The PDK used here is IHP SG13G2 with a modified .lib file: the timing, capacitance and power values were changed, while the .lef, .gds and wire RC files are unchanged. All results below are for the modified .lib, and differ from what the original PDK gives.

### src/rtl/traffic_pkg.sv
// Shared types, colour codes, default phase durations and helpers for the intersection sequencer.
// Latency: n/a (types and pure functions only).
// Backpressure: n/a.
package traffic_pkg;

    typedef enum logic [2:0] {
        A_GREEN  = 3'd0,
        A_YELLOW = 3'd1,
        RED1     = 3'd2,
        B_GREEN  = 3'd3,
        B_YELLOW = 3'd4,
        RED2     = 3'd5,
        FLASH    = 3'd6
    } state_t;

    // One light is {B,G,R}; yellow is red plus green, blue never lit.
    localparam logic [2:0] RED    = 3'b001;
    localparam logic [2:0] GREEN  = 3'b010;
    localparam logic [2:0] YELLOW = 3'b011;
    localparam logic [2:0] OFF    = 3'b000;

    localparam int DEF_GREEN_TIME   = 20;
    localparam int DEF_YELLOW_TIME  = 4;
    localparam int DEF_ALL_RED_TIME = 2;
    localparam int DEF_PED_CUT      = 5;

    // Integer 0..99 to two packed BCD digits {tens, ones}.
    function automatic logic [7:0] to_bcd(input int v);
        logic [7:0] tens;
        logic [7:0] ones;
        tens = 8'(v / 10);
        ones = 8'(v % 10);
        return {tens[3:0], ones[3:0]};
    endfunction

    // Fixed sequencing order of the normal cycle; FLASH never advances by tick.
    function automatic state_t next_phase(input state_t s);
        case (s)
            A_GREEN:  return A_YELLOW;
            A_YELLOW: return RED1;
            RED1:     return B_GREEN;
            B_GREEN:  return B_YELLOW;
            B_YELLOW: return RED2;
            RED2:     return A_GREEN;
            default:  return RED2;
        endcase
    endfunction

    // LED pattern {light B, light A} for a state; blink only matters in FLASH.
    function automatic logic [5:0] rgb_of(input state_t s, input logic blink);
        case (s)
            A_GREEN:  return {RED, GREEN};
            A_YELLOW: return {RED, YELLOW};
            RED1:     return {RED, RED};
            B_GREEN:  return {GREEN, RED};
            B_YELLOW: return {YELLOW, RED};
            RED2:     return {RED, RED};
            default:  return blink ? {YELLOW, YELLOW} : {OFF, OFF};
        endcase
    endfunction

endpackage

### src/rtl/bcd_down_counter.sv
// Two-digit BCD down counter holding the remaining seconds of the current phase.
// Latency: load/dec take effect on the next rising edge; load wins over dec.
// Backpressure: none; controls are sampled every cycle.
module bcd_down_counter #(
    parameter logic [7:0] RESET_VAL = 8'h20
) (
    input  logic       clk,
    input  logic       rst_n,
    input  logic       load_vld,
    input  logic [7:0] load_dat,
    input  logic       dec,
    output logic [7:0] cnt,
    output logic       is_one
);

    // Reset, then load, then a BCD decrement that borrows from tens when ones is 0.
    always_ff @(posedge clk) begin
        if (!rst_n) begin
            cnt <= RESET_VAL;
        end else if (load_vld) begin
            cnt <= load_dat;
        end else if (dec) begin
            if (cnt[3:0] == 4'd0) begin
                cnt <= {cnt[7:4] - 4'd1, 4'd9};
            end else begin
                cnt <= {cnt[7:4], cnt[3:0] - 4'd1};
            end
        end
    end

    assign is_one = (cnt == 8'h01);

endmodule

### src/rtl/traffic_light_controller.sv
// Two-way intersection sequencer: phase FSM, BCD countdown, pedestrian latch and flashing mode.
// Latency: every output is registered, 1 cycle after tick/SW/PED_BTN is sampled.
// Backpressure: none; tick, SW and PED_BTN are sampled every cycle and never stalled.
module traffic_light_controller
    import traffic_pkg::*;
#(
    parameter int GREEN_TIME   = DEF_GREEN_TIME,
    parameter int YELLOW_TIME  = DEF_YELLOW_TIME,
    parameter int ALL_RED_TIME = DEF_ALL_RED_TIME,
    parameter int PED_CUT      = DEF_PED_CUT
) (
    input  logic       inputCLK,
    input  logic       resetN,
    input  logic       tick,
    input  logic       SW,
    input  logic       PED_BTN,
    output logic [3:0] Q,
    output logic [3:0] R,
    output logic [5:0] RGB_LED,
    output logic       PED_PENDING
);

    localparam logic [7:0] GREEN_BCD  = to_bcd(GREEN_TIME);
    localparam logic [7:0] YELLOW_BCD = to_bcd(YELLOW_TIME);
    localparam logic [7:0] RED_BCD    = to_bcd(ALL_RED_TIME);
    localparam logic [7:0] PED_BCD    = to_bcd(PED_CUT);

    state_t     state;
    state_t     state_nxt;
    logic       blink;
    logic       blink_nxt;
    logic       ped_pending;
    logic [5:0] rgb;
    logic       cnt_load_vld;
    logic [7:0] cnt_load_dat;
    logic       cnt_dec;
    logic [7:0] cnt;
    logic       cnt_is_one;

    function automatic logic [7:0] dur_of(input state_t s);
        case (s)
            A_GREEN, B_GREEN:   return GREEN_BCD;
            A_YELLOW, B_YELLOW: return YELLOW_BCD;
            RED1, RED2:         return RED_BCD;
            default:            return 8'h00;
        endcase
    endfunction

    bcd_down_counter #(
        .RESET_VAL(GREEN_BCD)
    ) u_cnt (
        .clk      (inputCLK),
        .rst_n    (resetN),
        .load_vld (cnt_load_vld),
        .load_dat (cnt_load_dat),
        .dec      (cnt_dec),
        .cnt      (cnt),
        .is_one   (cnt_is_one)
    );

    // Next state and counter controls; priority is flash entry, flash exit, phase end, truncation, decrement.
    always_comb begin
        state_nxt    = state;
        blink_nxt    = blink;
        cnt_load_vld = 1'b0;
        cnt_load_dat = 8'h00;
        cnt_dec      = 1'b0;
        if (state != FLASH && !SW) begin
            state_nxt    = FLASH;
            blink_nxt    = 1'b1;
            cnt_load_vld = 1'b1;
            cnt_load_dat = 8'h00;
        end else if (state == FLASH) begin
            if (SW) begin
                state_nxt    = RED2;
                blink_nxt    = 1'b1;
                cnt_load_vld = 1'b1;
                cnt_load_dat = RED_BCD;
            end else if (tick) begin
                blink_nxt = !blink;
            end
        end else if (tick && cnt_is_one) begin
            state_nxt    = next_phase(state);
            cnt_load_vld = 1'b1;
            cnt_load_dat = dur_of(next_phase(state));
        end else if (state == B_GREEN && (ped_pending || PED_BTN) && cnt > PED_BCD) begin
            // A press seen this cycle truncates immediately, so count and latch show together.
            cnt_load_vld = 1'b1;
            cnt_load_dat = PED_BCD;
        end else if (tick) begin
            cnt_dec = 1'b1;
        end
    end

    // Phase FSM with registered lights and pedestrian latch; latch is cleared in A_GREEN and FLASH.
    always_ff @(posedge inputCLK) begin
        if (!resetN) begin
            state       <= A_GREEN;
            blink       <= 1'b1;
            ped_pending <= 1'b0;
            rgb         <= rgb_of(A_GREEN, 1'b1);
        end else begin
            state       <= state_nxt;
            blink       <= blink_nxt;
            ped_pending <= (state_nxt == A_GREEN || state_nxt == FLASH) ? 1'b0
                                                                       : (ped_pending | PED_BTN);
            rgb         <= rgb_of(state_nxt, blink_nxt);
        end
    end

    assign Q           = cnt[3:0];
    assign R           = cnt[7:4];
    assign RGB_LED     = rgb;
    assign PED_PENDING = ped_pending;

endmodule
### config.mk
export PLATFORM = ihp-sg13g2
export DESIGN_NAME = traffic_light_controller
export DESIGN_NICKNAME = d
export VERILOG_FILES = /design/src/rtl/traffic_pkg.sv /design/src/rtl/bcd_down_counter.sv /design/src/rtl/traffic_light_controller.sv
export SDC_FILE = /design/constraint.sdc
export NUM_CORES = 1
export LEC_CHECK = 0
export BUFFER_PORTS_ARGS = -buffer_cell sg13g2_buf_2
export CAP_MARGIN = 30
export CORE_UTILIZATION = 30
export DETAILED_ROUTE_END_ITERATION = 8
export LIB_FILES = /design/modified/sg13g2_stdcell_typ_1p20V_25C.lib
export PLACE_DENSITY = 0.48
export SYNTH_ARGS = -nofsm -noshare
export SYNTH_HDL_FRONTEND = slang
export SYNTH_HIERARCHICAL = 1
export SYNTH_SLANG_ARGS = --single-unit
### constraint.sdc
create_clock -name inputCLK -period 2.45 [get_ports inputCLK]
set_clock_uncertainty 0.1 [all_clocks]
set_input_delay 0.6125 -clock inputCLK [delete_from_list [all_inputs] [get_ports inputCLK]]
set_output_delay 0.6125 -clock inputCLK [all_outputs]
set_load 0.01 [all_outputs]
### ihp-sg13g2_excerpts/config.mk
# Excerpt of ihp-sg13g2/config.mk
# A value set with ?= is a default, which the design's own settings replace.
export DONT_USE_CELLS += \
sg13g2_lgcp_1 \
sg13g2_sighold \
sg13g2_slgcp_1 \
sg13g2_dfrbp_2
export CORE_MARGIN ?= 17.5
export PLACE_DENSITY ?= 0.65
export MIN_ROUTING_LAYER    ?= Metal2
export MAX_ROUTING_LAYER    ?= Metal5
### ihp-sg13g2_excerpts/tech.lef
# Excerpt of ihp-sg13g2/lef/sg13g2_tech.lef
LAYER Metal1
  TYPE ROUTING ;
  DIRECTION HORIZONTAL ;
  PITCH 0.42 ;
  WIDTH 0.16 ;
END Metal1
LAYER Metal2
  TYPE ROUTING ;
  DIRECTION VERTICAL ;
  PITCH 0.48 ;
  WIDTH 0.20 ;
END Metal2
LAYER Metal3
  TYPE ROUTING ;
  DIRECTION HORIZONTAL ;
  PITCH 0.42 ;
  WIDTH 0.20 ;
END Metal3
LAYER Metal4
  TYPE ROUTING ;
  DIRECTION VERTICAL ;
  PITCH 0.48 ;
  WIDTH 0.20 ;
END Metal4
LAYER Metal5
  TYPE ROUTING ;
  DIRECTION HORIZONTAL ;
  PITCH 0.42 ;
  WIDTH 0.20 ;
END Metal5
# Excerpt of ihp-sg13g2/lef/sg13g2_stdcell.lef
SITE CoreSite
  CLASS CORE ;
  SIZE 0.48 BY 3.78 ;
END CoreSite
### ihp-sg13g2_excerpts/setRC.tcl
# Excerpt of ihp-sg13g2/setRC.tcl
# Resistance in kohm and capacitance in pF, per um of wire. Final timing uses extracted values instead.
set_layer_rc -layer Metal2 -resistance 2.53519E-03 -capacitance 1.69121E-04
set_layer_rc -layer Metal3 -resistance 1.54329E-03 -capacitance 1.82832E-04
set_layer_rc -layer Metal4 -resistance 6.31424E-04 -capacitance 1.66454E-04
set_layer_rc -layer Metal5 -resistance 6.84051E-04 -capacitance 8.57431E-05
set_wire_rc -signal -resistance 2.07259E-03 -capacitance 1.73072E-04
set_wire_rc -clock -resistance 2.48603E-03 -capacitance 1.44812E-04
### ihp-sg13g2_excerpts/modified/cells.lib
/* modified .lib: these are not the original PDK's values */
/* An excerpt, not the whole library; the values are the modified ones that the flow read. Cells:
   for some kinds of gate, the type with the most instances after synthesis of the first run. It
   also covers part of the worst setup path after synthesis of the first run. Some of that path's
   arcs have their delay table, with only the index points near the path's slews and loads. Where
   several tables fit an arc's edges, the slowest sets its delay; tables that set no delay on this
   path are left out. The other tables are samples, cut to their first index points. Other cells,
   attributes and tables are omitted. */
/* /design/modified/sg13g2_stdcell_typ_1p20V_25C.lib (modified) */
library (sg13g2_stdcell_typ_1p20V_25C) {
  delay_model : table_lookup;
  capacitive_load_unit (1,pf);
  leakage_power_unit : "1pW";
  time_unit : "1ns";
  voltage_unit : "1V";
  input_threshold_pct_fall : 50;
  input_threshold_pct_rise : 50;
  nom_voltage : 1.2;
  output_threshold_pct_fall : 50;
  output_threshold_pct_rise : 50;
  slew_lower_threshold_pct_fall : 20;
  slew_lower_threshold_pct_rise : 20;
  slew_upper_threshold_pct_fall : 80;
  slew_upper_threshold_pct_rise : 80;
  power_lut_template (POWER_7x7ds1) {
    variable_1 : input_transition_time;
    variable_2 : total_output_net_capacitance;
  }
  lu_table_template (TIMING_DELAY_7x7ds1) {
    variable_1 : input_net_transition;
    variable_2 : total_output_net_capacitance;
  }
  power_lut_template (passive_POWER_7x1ds1) {
    variable_1 : input_transition_time;
  }
  cell (sg13g2_a21oi_1) {
    area : 9.072;
    cell_leakage_power : 90.4368;
    pin (Y) {
      direction : "output";
      function : "!((A1*A2)+B1)";
      timing () {
        related_pin : "B1";
        timing_sense : negative_unate;
        timing_type : combinational;
        when : "(A1 * !A2)";
        cell_fall (TIMING_DELAY_7x7ds1) {
          index_1 ("0.0186, 0.0966, 0.174");
          index_2 ("0.001, 0.0234");
          values ( \
            "0.0316108, 0.105581", \
            "0.0625489, 0.171143", \
            "0.0790122, 0.220127" \
          );
        }
      }
      internal_power () {
        related_pin : "B1";
        rise_power (POWER_7x7ds1) {
          index_1 ("0.0186, 0.0966");
          index_2 ("0.001, 0.0234, 0.039");
          values ( \
            "0.00233707, 0.00280336, 0.00276035", \
            "0.00227512, 0.00254401, 0.00259406" \
          );
        }
      }
    }
    pin (A1) {
      direction : "input";
      capacitance : 0.00226044;
    }
    pin (A2) {
      direction : "input";
      capacitance : 0.00228712;
    }
    pin (B1) {
      direction : "input";
      capacitance : 0.00215872;
    }
  }
  cell (sg13g2_and2_1) {
    area : 9.072;
    cell_leakage_power : 158.251;
    pin (X) {
      direction : "output";
      function : "(A*B)";
      timing () {
        related_pin : "B";
        timing_sense : positive_unate;
        timing_type : combinational;
        cell_rise (TIMING_DELAY_7x7ds1) {
          index_1 ("0.174, 0.3294");
          index_2 ("0.001, 0.0234, 0.039");
          values ( \
            "0.117946, 0.185942, 0.227897", \
            "0.147133, 0.217553, 0.259433" \
          );
        }
      }
    }
    pin (A) {
      direction : "input";
      capacitance : 0.00259341;
    }
    pin (B) {
      direction : "input";
      capacitance : 0.00258684;
    }
  }
  cell (sg13g2_buf_1) {
    area : 7.2576;
    cell_leakage_power : 123.555;
    pin (X) {
      direction : "output";
      function : "A";
    }
    pin (A) {
      direction : "input";
      capacitance : 0.00205968;
    }
  }
  cell (sg13g2_buf_4) {
    area : 14.5152;
    pin (X) {
      direction : "output";
      function : "A";
      timing () {
        related_pin : "A";
        timing_sense : positive_unate;
        timing_type : combinational;
        cell_rise (TIMING_DELAY_7x7ds1) {
          index_1 ("0.0186, 0.0966");
          index_2 ("0.001, 0.0936");
          values ( \
            "0.100625, 0.20799", \
            "0.159838, 0.268883" \
          );
        }
      }
    }
    pin (A) {
      direction : "input";
      capacitance : 0.00336896;
    }
  }
  cell (sg13g2_dfrbpq_1) {
    area : 48.9888;
    cell_leakage_power : 290.994;
    pin (Q) {
      direction : "output";
      function : "IQ";
      timing () {
        related_pin : "CLK";
        timing_sense : non_unate;
        timing_type : rising_edge;
        cell_fall (TIMING_DELAY_7x7ds1) {
          index_1 ("0.0186, 0.0966, 0.174");
          index_2 ("0.001, 0.0234, 0.039, 0.0648");
          values ( \
            "0.229885, 0.311586, 0.363159, 0.44828", \
            "0.285922, 0.367811, 0.419588, 0.504664", \
            "0.323594, 0.405439, 0.45716, 0.54221" \
          );
        }
      }
    }
    pin (CLK) {
      direction : "input";
      capacitance : 0.00276968;
      internal_power () {
        rise_power (passive_POWER_7x1ds1) {
          index_1 ("0.0186, 0.0966, 0.174");
          values ( \
            "0.0107154, 0.0103407, 0.0103663" \
          );
        }
      }
    }
    pin (D) {
      direction : "input";
      capacitance : 0.00141962;
    }
    pin (RESET_B) {
      direction : "input";
      capacitance : 0.00508666;
    }
    ff (IQ,IQN) {
      clear : "RESET_B'";
      clocked_on : "CLK";
      next_state : "D";
    }
  }
  cell (sg13g2_inv_1) {
    area : 5.4432;
    cell_leakage_power : 56.7029;
    pin (Y) {
      direction : "output";
      function : "!(A)";
      timing () {
        related_pin : "A";
        timing_sense : negative_unate;
        timing_type : combinational;
        cell_fall (TIMING_DELAY_7x7ds1) {
          index_1 ("0.0186, 0.0966, 0.174");
          index_2 ("0.001, 0.0234");
          values ( \
            "0.0178954, 0.0649334", \
            "0.0357158, 0.106065", \
            "0.0453661, 0.136706" \
          );
        }
      }
    }
    pin (A) {
      direction : "input";
      capacitance : 0.00240866;
    }
  }
  cell (sg13g2_mux2_2) {
    area : 19.9584;
    cell_leakage_power : 290.734;
    pin (X) {
      direction : "output";
      function : "(!S*A0)+(S*A1)";
      timing () {
        related_pin : "A0";
        timing_sense : positive_unate;
        timing_type : combinational;
        cell_rise (TIMING_DELAY_7x7ds1) {
          index_1 ("0.0186, 0.0966, 0.174");
          index_2 ("0.001, 0.0468, 0.078");
          values ( \
            "0.0882112, 0.164407, 0.207735", \
            "0.125135, 0.201769, 0.245025", \
            "0.15196, 0.230203, 0.273445" \
          );
        }
      }
    }
    pin (A0) {
      direction : "input";
      capacitance : 0.00274436;
    }
    pin (A1) {
      direction : "input";
      capacitance : 0.00284652;
    }
    pin (S) {
      direction : "input";
      capacitance : 0.00499176;
    }
  }
  cell (sg13g2_nand2_1) {
    area : 7.2576;
    cell_leakage_power : 83.683;
    pin (Y) {
      direction : "output";
      function : "!(A*B)";
      timing () {
        related_pin : "A";
        timing_sense : negative_unate;
        timing_type : combinational;
        cell_rise (TIMING_DELAY_7x7ds1) {
          index_1 ("0.0186, 0.0966");
          index_2 ("0.001, 0.0234, 0.039");
          values ( \
            "0.0197647, 0.0755685, 0.113184", \
            "0.0380239, 0.112676, 0.151633" \
          );
        }
      }
    }
    pin (A) {
      direction : "input";
      capacitance : 0.00256848;
    }
    pin (B) {
      direction : "input";
      capacitance : 0.00265053;
    }
  }
  cell (sg13g2_nor2_1) {
    area : 7.2576;
    cell_leakage_power : 68.8265;
    pin (Y) {
      direction : "output";
      function : "!(A+B)";
    }
    pin (A) {
      direction : "input";
      capacitance : 0.00252376;
    }
    pin (B) {
      direction : "input";
      capacitance : 0.00242282;
    }
  }
  cell (sg13g2_nor4_1) {
    area : 10.8864;
    pin (Y) {
      direction : "output";
      function : "!(A+B+C+D)";
      timing () {
        related_pin : "C";
        timing_sense : negative_unate;
        timing_type : combinational;
        cell_rise (TIMING_DELAY_7x7ds1) {
          index_1 ("0.0186, 0.0966");
          index_2 ("0.001, 0.0234, 0.039");
          values ( \
            "0.131802, 0.49214, 0.739611", \
            "0.164114, 0.527022, 0.775351" \
          );
        }
      }
    }
    pin (A) {
      direction : "input";
      capacitance : 0.002479;
    }
    pin (B) {
      direction : "input";
      capacitance : 0.00249249;
    }
    pin (C) {
      direction : "input";
      capacitance : 0.00246703;
    }
    pin (D) {
      direction : "input";
      capacitance : 0.00235105;
    }
  }
  cell (sg13g2_o21ai_1) {
    area : 9.072;
    cell_leakage_power : 138.038;
    pin (Y) {
      direction : "output";
      function : "!((A1+A2)*B1)";
      timing () {
        related_pin : "A1";
        timing_sense : negative_unate;
        timing_type : combinational;
        cell_rise (TIMING_DELAY_7x7ds1) {
          index_1 ("0.0966, 0.174");
          index_2 ("0.001, 0.0234");
          values ( \
            "0.140162, 0.376367", \
            "0.167409, 0.417135" \
          );
        }
      }
      internal_power () {
        related_pin : "B1";
        rise_power (POWER_7x7ds1) {
          index_1 ("0.0186, 0.0966, 0.174");
          index_2 ("0.001, 0.0234");
          values ( \
            "0.00131187, 0.00170969", \
            "0.00119306, 0.00152686", \
            "0.00130792, 0.0014148" \
          );
        }
      }
    }
    pin (A1) {
      direction : "input";
      capacitance : 0.00232637;
    }
    pin (A2) {
      direction : "input";
      capacitance : 0.00230501;
    }
    pin (B1) {
      direction : "input";
      capacitance : 0.00221464;
    }
  }
  cell (sg13g2_or2_1) {
    area : 9.072;
    cell_leakage_power : 110.299;
    pin (X) {
      direction : "output";
      function : "(A+B)";
    }
    pin (A) {
      direction : "input";
      capacitance : 0.00232062;
    }
    pin (B) {
      direction : "input";
      capacitance : 0.00215929;
    }
  }
  cell (sg13g2_or4_1) {
    area : 14.5152;
    pin (X) {
      direction : "output";
      function : "(A+B+C+D)";
      timing () {
        related_pin : "C";
        timing_sense : positive_unate;
        timing_type : combinational;
        cell_fall (TIMING_DELAY_7x7ds1) {
          index_1 ("0.0966, 0.174");
          index_2 ("0.001, 0.0234, 0.039");
          values ( \
            "0.220645, 0.321014, 0.368883", \
            "0.245216, 0.346567, 0.394495" \
          );
        }
      }
    }
    pin (A) {
      direction : "input";
      capacitance : 0.00243258;
    }
    pin (B) {
      direction : "input";
      capacitance : 0.00234732;
    }
    pin (C) {
      direction : "input";
      capacitance : 0.00231653;
    }
    pin (D) {
      direction : "input";
      capacitance : 0.00223935;
    }
  }
  cell (sg13g2_tiehi) {
    area : 7.2576;
    cell_leakage_power : 33.6783;
    pin (L_HI) {
      direction : "output";
      function : "1";
    }
  }
  cell (sg13g2_xnor2_1) {
    area : 14.5152;
    cell_leakage_power : 111.017;
    pin (Y) {
      direction : "output";
      function : "!(A^B)";
      timing () {
        related_pin : "A";
        timing_sense : non_unate;
        timing_type : combinational;
        cell_rise (TIMING_DELAY_7x7ds1) {
          index_1 ("0.0186, 0.0966, 0.174");
          index_2 ("0.001, 0.0234");
          values ( \
            "0.0783304, 0.268438", \
            "0.11799, 0.31476", \
            "0.142628, 0.354768" \
          );
        }
      }
    }
    pin (A) {
      direction : "input";
      capacitance : 0.00421634;
    }
    pin (B) {
      direction : "input";
      capacitance : 0.00381623;
    }
  }
}
# results with the modified .lib
# After elaboration in Yosys (flattened, before gate mapping)
# Index checks and enable logic that the tools add are counted.
# totals
regBits,19
output_inout_bits,15
# classes
n_addsub,2
order_cmp,1
n_eq_ne,18
mux,33
n_bitwise,2
reduce_logical,20
# ops
operator,count
two-way mux 8 bit,6
one-hot mux 5 bit (5 select lines),1
two-way mux 3 bit,8
"== test 3 bit, second input constant",7
"== test 3 x 2 -> 1 bit, second input constant",6
one-hot mux 6 bit (3 select lines),1
one-hot mux 3 bit (5 select lines),1
two-way mux 1 bit,14
OR reduction 2 bit,5
"== test 3 x 1 -> 1 bit, second input constant",3
zero test 3 bit,3
"== test 8 x 1 -> 1 bit, second input constant",1
"> comparator 8 x 3 -> 1 bit, second input constant",1
"subtractor 4 x 1 -> 4 bit, second input constant",2
two-way mux 5 bit,1
logical AND 1 bit,4
zero test 4 bit,1
nonzero test 2 bit,2
"inequality test 3 bit, second input constant",1
zero test 1 bit,2
logical OR 1 bit,2
two-way mux 2 bit,1
AND reduction 2 bit,1
inverter 1 bit,1
bitwise OR 1 bit,1

# Logic depth before layout (Yosys ltp)
# Gate-level depths: netlist of the first run.
# depth
depth_word,12
depth_mapped,10

# Hierarchy
# The synthesis of the first run kept the hierarchy.
# by_module_without_submodules
mod,n_inst,cells_per_inst,area_per_inst_um2,seq_area_each_um2
traffic_light_controller,1,88,1193.8,440.9
bcd_down_counter,1,56,872.7,391.9

# The excerpt's cells in the synthesized netlist of the first run
# synth_cell_usage
cell_type,count,total_area_um2
a21oi_1,19,172.4
dfrbpq_1,17,832.8
nor2_1,13,94.3
nand2_1,12,87.1
o21ai_1,11,99.8
inv_1,8,43.5
xnor2_1,6,87.1
nor4_1,6,65.3
and2_1,4,36.3
buf_1,4,29.0
or2_1,3,27.2
tiehi,2,14.5
mux2_2,1,20.0
buf_4,1,14.5
or4_1,1,14.5
other types (18),36,428.2
total,144,2066.6

# Worst setup path after synthesis of the first run, arc by arc
# OpenSTA, ideal clock, no wires.
# synth_path_start
kind,reg2reg
launch_clk_at_ns,0.0000
# synth_path_arcs
cell_type,pins,edge_in_out,input_transition_ns,fanout,output_load_pF,cell_delay_ns
dfrbpq_1,CLK -> Q,rise -> fall,0.0000,8,0.0266,0.3087
or4_1,C -> X,fall -> fall,0.1314,3,0.0097,0.2707
nor4_1,C -> Y,fall -> rise,0.0735,2,0.0054,0.2256
and2_1,B -> X,rise -> rise,0.2097,1,0.0035,0.1323
buf_4,A -> X,rise -> rise,0.0319,7,0.0183,0.1308
nor3_1,B -> Y,rise -> fall,0.0512,2,0.0048,0.0658
a21oi_1,A2 -> Y,fall -> rise,0.0626,4,0.0100,0.1774
inv_1,A -> Y,rise -> fall,0.1582,6,0.0139,0.0935
buf_1,A -> X,fall -> fall,0.0672,10,0.0231,0.1823
o21ai_1,A1 -> Y,fall -> rise,0.1125,1,0.0022,0.1587
a21oi_1,B1 -> Y,rise -> fall,0.0983,1,0.0014,0.0650
# synth_path_end
t_arrival_ns,1.8109
required_ns,2.1453
setup_slack_ns,0.3344

# results with the modified .lib
==> results of run 1 <==
==> Yosys cell counts, drive strengths merged <==
cell    instances
a21o            1
a21oi          19
a221oi          3
a22oi           1
and2            4
and3            2
buf             8
dfrbpq         17
inv             8
mux2            2
nand2          13
nand2b          6
nand3           4
nand3b          2
nand4           1
nor2           13
nor2b           2
nor3            7
nor4            7
o21ai          11
or2             3
or4             1
tiehi           2
tielo           1
xnor2           6
==> cell usage in the layout (no fill, tap or decap) <==
cell type | synthesis | final
tiehi | 2 | 17
xnor2_1 | 6 | 6
nand2b_1 | 5 | 5
and2_1 | 4 | 4
nand3_1 | 4 | 4
nor2b_1 | 2 | 2
nand3b_1 | 2 | 2
nand2_1 | 12 | 12
mux2_2 | 1 | 1
a22oi_1 | 1 | 1
nor3_2 | 1 | 1
mux2_1 | 1 | 1
nor3_1 | 6 | 6
nand4_1 | 1 | 1
tielo | 1 | 6
nor2_1 | 13 | 13
or2_1 | 3 | 3
a21oi_1 | 19 | 19
a221oi_1 | 3 | 3
a21o_1 | 1 | 1
nand2b_2 | 1 | 1
nor4_1 | 6 | 5
dfrbpq_1 | 17 | 17
or4_1 | 1 | 1
buf_4 | 1 | 5
nand2_2 | 1 | 1
and3_1 | 2 | 2
nor4_2 | 1 | 2
inv_1 | 8 | 11
o21ai_1 | 11 | 11
buf_1 | 4 | 12
buf_2 | 1 | 18
==> final timing paths <==
kind,slack [ns],depth (start not counted),start,end
min,0.42,2,state[1],state[0]
max,0.31,8,u_cnt/cnt[4],RGB_LED[4]
max reg2reg,0.31,8,u_cnt/cnt[4],RGB_LED[4]
min reg2reg,0.42,2,state[1],state[0]
==> routing by layer <==
layer   vias to the layer above  GRT usage [%]  part of all wire [%]
Metal3                       20           6.61                    45
Metal5                        -              0                  0.16
Metal1                      589              -                     -
Metal2                      440           10.0                    53
Metal4                        2         0.0684                   1.7
==> metrics by stage <==
| stage | hold slack, ns | setup WS [ns] | power, mW | std cells |
|---|---|---|---|---|
| floorplan | 0.374 | 0.334 | 0.446 | 164 |
| CTS | 0.427 | 0.221 | 0.625 | 194 |
| global placement | 0.414 | 0.247 | 0.477 | 186 |
| finish | 0.415 | 0.311 | 0.620 | 194 |
| detailed placement | 0.412 | 0.190 | 0.476 | 186 |
| global route | 0.472 | 0.0750 | 0.654 | 194 |
==> cell families (layout without fill, tap and decap cells) <==
logic type / Yosys count / in the layout / share of synthesized area, %
simple gates: 65 / 65 / 29.2
compound gates: 35 / 35 / 16.4
flops: 17 / 17 / 40.3
buf+inv: 16 / 46 / 6.94
xor+xnor: 6 / 6 / 4.21
other cells: 3 / 23 / 1.05
mux: 2 / 2 / 1.84
==> sequential cells by signal (all words and copies together) (netlist names) <==
register and cells:
PED_PENDING 1, RGB_LED 4, blink 1, state 3, u_cnt/cnt 8
==> final cells by class <==
class                           instances  area [um^2]  share of cell area [%]
Timing Repair Buffer                   30          250                    10.2
Clock buffer                            5         72.6                    2.95
Clock inverter                          3         16.3                   0.663
Inverter                                8         43.5                    1.77
Tie cell                               23          167                    6.78
Sequential cell                        17          833                    33.8
Multi-Input combinational cell        108         1080                    43.8
==> worst reg2reg max path: cells and delay by family (launching register included) <==
| kind | cells | stage delay [ns] |
|---|---|---|
| AO/OA/AOI/OAI | 3 | 0.53 |
| buffers and inverters | 1 | 0.19 |
| flip-flops | 1 | 0.33 |
| AND/OR/NAND/NOR | 4 | 0.77 |
==> report_power, final <==
| part | switching [mW] | internal, mW |
|---|---|---|
| sequential | 0.0110 | 0.377 |
| clock | 0.0668 | 0.0815 |
| combinational | 0.0470 | 0.0369 |
| total | 0.125 | 0.495 |
==> repair_timing <==
item,in CTS,in global routing
gates resized for setup,0,1
setup endpoints to repair,0,1
setup buffers,0,0
==> metrics, run 1 <==
full die area 0.0139 mm^2; DP Wirelength 2990 um; Tmin final 2.14 ns; CP arrival 2.09 ns; vias in the first global route 1,102; Syn Inst Count 144; Area Growth Syn to Fin 19.1%; critical path capture point type register; pins over their fanout limit 0; worst vdd ir 0.00134 V; MaxCap Viol Count 0; Total Nets Final 198; worst path bufs/invs 1; status complete, no violations; HP Class reg2reg; Sink Count 17; Metal3 routed wirelength 1710 um; Crit path required time 2.40 ns; Max-slew headroom 87.4%; GR Util All Layers 4.07%; Worst-Margin Slew 0.317 ns; ANT nets after route 0; slowest stage delay, CP 0.34 ns; setup_tns 0 ns; largest net degree at the start of global routing 9; CP top delay family simple AND/OR/NAND/NOR gates; share of layout cells above drive strength 1 14.9%; synth unique cells 33; crit-path most repeated cell a21oi_1; Synth top area share 40.3%; Detail Route Metal4 WL 66 um; count of port buffers added during placement 17; antenna fix cells 0; CTS root buf buf_4; Worst setup SP type register; Final setup viols 0; Post-Syn Area 0.00207 mm^2; boundary pin count 20; die height 118 um; Post-Route WL 3790 um; Vias per Instance 5.42; Final Core Density 37.6%; Die W 118 um; CTS tree built; Yosys warning total 4; Syn Area/Cell 14.4 um^2; initial antenna violation count 0; clk buf depth 2; latest clock arrival within the worst-skew pair 0.28 ns; cell area after placement 0.00236 mm^2; Final Instance Area 0.00246 mm^2; first-pass GRT wire length 6270 um; Initial Util 31.5%; Slowest cell on crit path or4_1; Seq cells post-synth 17; Final Cycle Share 87.3%; H-tree Lvls 2; routed length per placed instance 19.5 um; final hold violations 0; critical path peak fanout 6; routability cong. 0.454; DRT Pass-1 Iters 4; Area contributors post-synth dfrbpq_1 40%, a21oi_1 8.3%, o21ai_1 4.8%; final slew viol count 0; total CTS buffers 5; Core Region 0.00655 mm^2; # fillers 456; crit path kind reg2reg; Leak Pwr 158 nW; post-synth top area cell dfrbpq_1; via count 1,051; n_taps 0; Metal2 wire length 2010 um; drt drc 0; unrepaired setup endpoints after global routing no; Reg clk slew, reported paths 0.06 ns; DR iter-0 viols 91; total grt overflow 0; Rows 21; sequential share of the synthesized area 40.3%; PD cells 252 mW/mm^2; Achievable Freq 467 MHz; hold buffers post-CTS 0; crit-path cells or4_1 -> nor4_2 -> and2_1 -> buf_1 -> a21oi_1 -> a21oi_1 -> nand2_1 -> a221oi_1
Note: power is estimated with default switching activity, not from simulation.
==> run 2, diff against run 1 <==
- ABC_CLOCK_PERIOD_IN_PS: not set -> 2450
- PLACE_DENSITY: 0.48 -> not set
- PLACE_DENSITY_LB_ADDON: not set -> 0.05
- RECOVER_POWER: not set -> 25
# results with the modified .lib
==> metrics, run 2 (synthesis results as in run 1) <==
status complete, no violations; critical path peak fanout 8 (+2); Comb power frac 13.8% (+0.3 points); initial antenna violation count 0 (unchanged); slowest stage delay, CP 0.31 ns (-0.03 ns); via count 1,079 (+2.7%); Seq pwr share 61.9% (-0.6 points); DR iter-0 viols 59 (-35%); CTS root buf buf_4; CTS tree built; Sink Count 17 (unchanged); switching power share of the total 20.7% (+0.61 points); post-CTS setup buffers 0 (unchanged); DRT Pass-1 Iters 4 (unchanged); drt drc 0 (unchanged); Vias per Instance 5.53 (+2.1%); crit-path cells or4_1 -> nor4_1 -> and2_1 -> nor3_1 -> a21oi_1 -> inv_1 -> buf_1 -> o21ai_1 -> a21oi_1; Reg with most FFs u_cnt/cnt; GR Util All Layers 4.25% (+0.18 points); hold buffers post-CTS 0 (unchanged); H-tree Lvls 2 (unchanged); Achievable Freq 441 MHz (-5.7%); setup_tns 0 ns (unchanged); die height 118 um (unchanged); total CTS buffers 5 (unchanged); crit-path most repeated cell a21oi_1; antenna fix cells 0 (unchanged); P_int 494 uW (-0.20%); first-pass GRT wire length 6530 um (+4.1%); CP top delay family simple AND/OR/NAND/NOR gates; Initial Util 31.5% (unchanged); vias in the first global route 1,124 (+2.0%); Die W 118 um (unchanged); max reg flops 8 (unchanged); count of port buffers added during placement 17 (unchanged); final slew viol count 0 (unchanged); worst path bufs/invs 2 (+1); Max-slew headroom 87.1% (-0.28 points); final hold violations 0 (unchanged); HP Class reg2reg; n_taps 0 (unchanged); DP Wirelength 3200 um (+6.8%); critical path capture point type register; PD cells 255 mW/mm^2 (+1.3%); pins over their fanout limit 0 (unchanged); commonest non-fill, non-tap cell in the layout buf_1; latest clock arrival within the worst-skew pair 0.28 ns (about the same); switching power total 129 uW (+3.6%); Rows 21 (unchanged); total grt overflow 0 (unchanged); Post-Route WL 4020 um (+6.0%); Tmin final 2.27 ns (+0.130 ns); MaxCap Viol Count 0 (unchanged); routability cong. 0.466 (+2.5%); total power 624 uW (+0.56%); Slowest cell on crit path or4_1; largest net degree at the start of global routing 9 (unchanged); most frequent cells in the layout 21 x buf_1, 19 x a21oi_1, 17 x dfrbpq_1, 17 x tiehi, 13 x nor2_1; Worst setup SP type register; Core Region 0.00655 mm^2 (unchanged); Total Nets Final 199 (+0.51%); Area Growth Syn to Fin 18.3%; worst vdd ir 0.00205 V (+53%); Worst-Margin Slew 0.324 ns (+0.00698 ns); ANT nets after route 0 (unchanged); CTS resizes 0 (unchanged); Crit path required time 2.44 ns (+0.04 ns); clock share of power 24.3% (+0.4 points); full die area 0.0139 mm^2 (unchanged); Final Cycle Share 92.6% (+5.3 points); Reg clk slew, reported paths 0.06 ns (about the same); CP arrival 2.26 ns (+0.17 ns); boundary pin count 20 (unchanged); routed length per placed instance 20.6 um (+5.5%); share of layout cells above drive strength 1 10.3% (-4.7 points); clk buf depth 2 (unchanged); Leak Pwr 160 nW (+1.1%); crit path kind reg2reg; Final setup viols 0 (unchanged); unrepaired setup endpoints after global routing no
## run 2: cell count changes in the layout (fill, tap and decap cells not counted)
cell | previous run | this run
nor4_2 | 2 | 1
buf_2 | 18 | 10
nor4_1 | 5 | 6
buf_1 | 12 | 21
## run 2: metrics by stage
stage                     hold WS, ns  worst slack [ns]  cell area (um^2)  utilization (%)  std cells
after global routing            0.468            0.0286              2440             37.3        195
final                           0.431             0.181              2440             37.3        195
after detailed placement        0.419             0.205              2370             36.1        187
after global placement          0.428             0.266              2370             36.1        187
after floorplan                 0.374             0.334              2210                -        164
after CTS                       0.438             0.217              2460             37.5        195
## run 2: power by group through the flow
| stage | Clock [mW] | Combinational [mW] | Sequential, mW |
|---|---|---|---|
| after global placement | 0 | 0.0873 | 0.392 |
| after floorplan | 0 | 0.0520 | 0.394 |
| after global routing | 0.170 | 0.0977 | 0.388 |
| after detailed placement | 0 | 0.0869 | 0.392 |
| final | 0.151 | 0.0863 | 0.386 |
| after CTS | 0.157 | 0.0874 | 0.386 |
## run 2: path summary, 6_finish.rpt
path | from | slack (ns) | depth (start not counted) | endpoint
setup reg to reg | u_cnt/cnt[4] | 0.18 | 9 | u_cnt/cnt[3]
setup / recovery | u_cnt/cnt[4] | 0.18 | 9 | u_cnt/cnt[3]
hold / removal | state[1] | 0.43 | 2 | state[0]
hold reg to reg | state[1] | 0.43 | 2 | state[0]
## run 2: worst min-delay path, cell delays in order (launching register included)
cell      delay (ns)
dfrbpq_1        0.33
nand2_2         0.07
a21oi_1         0.09
## run 2: layout make-up
class	count	area [um^2]
Clock inverter	3	16.3
Sequential cell	17	833
Fill cell	441	4110
Multi-Input combinational cell	108	1070
Timing Repair Buffer	31	243
Inverter	8	43.5
Clock buffer	5	72.6
Tie cell	23	167
## run 2: per-layer routing
layer   wire [um]  part of all wire, %  GRT usage [%]  vias up
Metal5          0                    0              0        -
Metal4         64                  1.6              0        0
Metal3       1900                   47           7.35       21
Metal2       2060                   51           9.95      472
Metal1          -                    -              -      586
==> run 3, diff against run 2 <==
- CORE_MARGIN: not set -> 20
# results with the modified .lib
==> metrics, run 3 (synthesis results as in run 1) <==
Final Core Density 37.4% (+0.083 points); final hold violations 0 (unchanged); total CTS buffers 5 (unchanged); Crit path required time 2.39 ns (-0.05 ns); Total Nets Final 200 (+0.50%); HP Class reg2reg; switching power total 127 uW (-1.6%); Seq pwr share 62.2% (+0.3 points); first-pass GRT wire length 6310 um (-3.3%); CTS resizes 0 (unchanged); critical path peak fanout 6 (-2); largest net degree at the start of global routing 9 (unchanged); Max-slew headroom 87.6% (+0.49 points); Reg with most FFs u_cnt/cnt; DR iter-0 viols 59 (unchanged); Area Growth Syn to Fin 18.5%; crit-path cells or4_1 -> nor4_1 -> and2_1 -> buf_1 -> a21oi_1 -> a21oi_1 -> nand2_1 -> a221oi_1; pins over their fanout limit 0 (unchanged); Leak Pwr 158 nW (-0.92%); Hold Slack 0.450 ns (+0.0186 ns); PD cells 254 mW/mm^2 (-0.58%); full die area 0.0151 mm^2 (+8.7%); initial antenna violation count 0 (unchanged); drt drc 0 (unchanged); crit path kind reg2reg; slowest stage delay, CP 0.34 ns (+0.03 ns); latest clock arrival within the worst-skew pair 0.28 ns (about the same); Core Region 0.00655 mm^2 (unchanged); hold buffers post-CTS 0 (unchanged); max reg flops 8 (unchanged); Vias per Instance 5.42 (-2.0%); final slew viol count 0 (unchanged); boundary pin count 20 (unchanged); Post-Route WL 3910 um (-2.6%); MaxCap Viol Count 0 (unchanged); commonest non-fill, non-tap cell in the layout buf_1; worst path bufs/invs 1 (-1); Comb power frac 13.5% (-0.3 points); Reg clk slew, reported paths 0.06 ns (about the same); Tmin final 2.20 ns (-0.0735 ns); most frequent cells in the layout 21 x buf_1, 19 x a21oi_1, 17 x dfrbpq_1, 17 x tiehi; Sink Count 17 (unchanged); routability cong. 0.491 (+5.4%); post-CTS setup buffers 0 (unchanged); crit-path most repeated cell a21oi_1; Final Cycle Share 89.6% (-3.0 points); critical path capture point type register; via count 1,063 (-1.5%); CTS root buf buf_4; Worst setup SP type register; die height 123 um (+4.2%); Final setup viols 0 (unchanged); routed length per placed instance 20.0 um (-3.1%); unrepaired setup endpoints after global routing no; Slowest cell on crit path dfrbpq_1; total grt overflow 0 (unchanged); antenna fix cells 0 (unchanged); CTS tree built; worst vdd ir 0.00236 V (+15%); n_taps 0 (unchanged); count of port buffers added during placement 17 (unchanged); Achievable Freq 456 MHz (+3.3%); clk buf depth 2 (unchanged); setup_tns 0 ns (unchanged); DRT Pass-1 Iters 4 (unchanged); status complete, no violations; DP Wirelength 3210 um (+0.43%); Die W 123 um (+4.2%); clock share of power 24.3% (about the same); CP top delay family simple AND/OR/NAND/NOR gates; GR Util All Layers 3.76% (-0.49 points); ANT nets after route 0 (unchanged); H-tree Lvls 2 (unchanged); share of layout cells above drive strength 1 10.2% (-0.052 points); Rows 21 (unchanged); CP arrival 2.14 ns (-0.12 ns); Worst-Margin Slew 0.311 ns (-0.0122 ns); switching power share of the total 20.5% (-0.26 points); P_int 494 uW (about the same); vias in the first global route 1,056 (-6.0%); Initial Util 31.5% (unchanged)
[run 3: cell count changes in the layout (fill, tap and decap cells not counted), sizes merged]
cell | previous run | this run
buf | 36 | 37
[run 3: final cells by class]
type / instances / area [um^2]
clock buffer: 5 / 72.6
clock inverter: 3 / 16.3
fill: 452 / 4100
inverter: 8 / 43.5
multi-input combinational: 108 / 1070
sequential: 17 / 833
tie: 23 / 167
timing repair buffer: 32 / 252
[run 3: routing by layer]
metal	routed length [um]	vias to the layer above	GRT usage (%)
Metal1	-	596	-
Metal2	1940	454	8.46
Metal3	1920	13	6.76
Metal4	55	0	0
Metal5	0	-	0
[run 3: per-stage QoR]
stage / instances / power (mW) / area, um^2 / setup slack [ns]
floorplan: 164 / 0.446 / 2210 / 0.334
global placement: 188 / 0.479 / 2380 / 0.188
detailed placement: 188 / 0.478 / 2380 / 0.165
CTS: 196 / 0.631 / 2460 / 0.215
global route: 196 / 0.654 / 2450 / 0.00331
finish: 196 / 0.621 / 2450 / 0.255
[run 3: worst reg2reg max path, stage by stage (launching register included)]
cell,delay [ns]
dfrbpq_1,0.34
or4_1,0.32
nor4_1,0.28
and2_1,0.15
buf_1,0.20
a21oi_1,0.17
a21oi_1,0.16
nand2_1,0.07
a221oi_1,0.19
[run 3: power by group through the flow]
stage | logic (mW) | registers, mW | clock network [mW]
2_1_floorplan | 0.0520 | 0.394 | 0
6_report | 0.0836 | 0.387 | 0.151
4_1_cts | 0.0858 | 0.387 | 0.158
3_3_place_gp | 0.0867 | 0.393 | 0
3_5_place_dp | 0.0855 | 0.393 | 0
5_1_grt | 0.0954 | 0.388 | 0.171
[run 3: final timing paths]
path	cells past startpoint	end	start	slack [ns]
setup / recovery	8	RGB_LED[4]	u_cnt/cnt[4]	0.25
hold / removal	3	PED_PENDING	PED_PENDING	0.45
setup reg to reg	8	RGB_LED[4]	u_cnt/cnt[4]	0.25
hold reg to reg	3	PED_PENDING	PED_PENDING	0.45
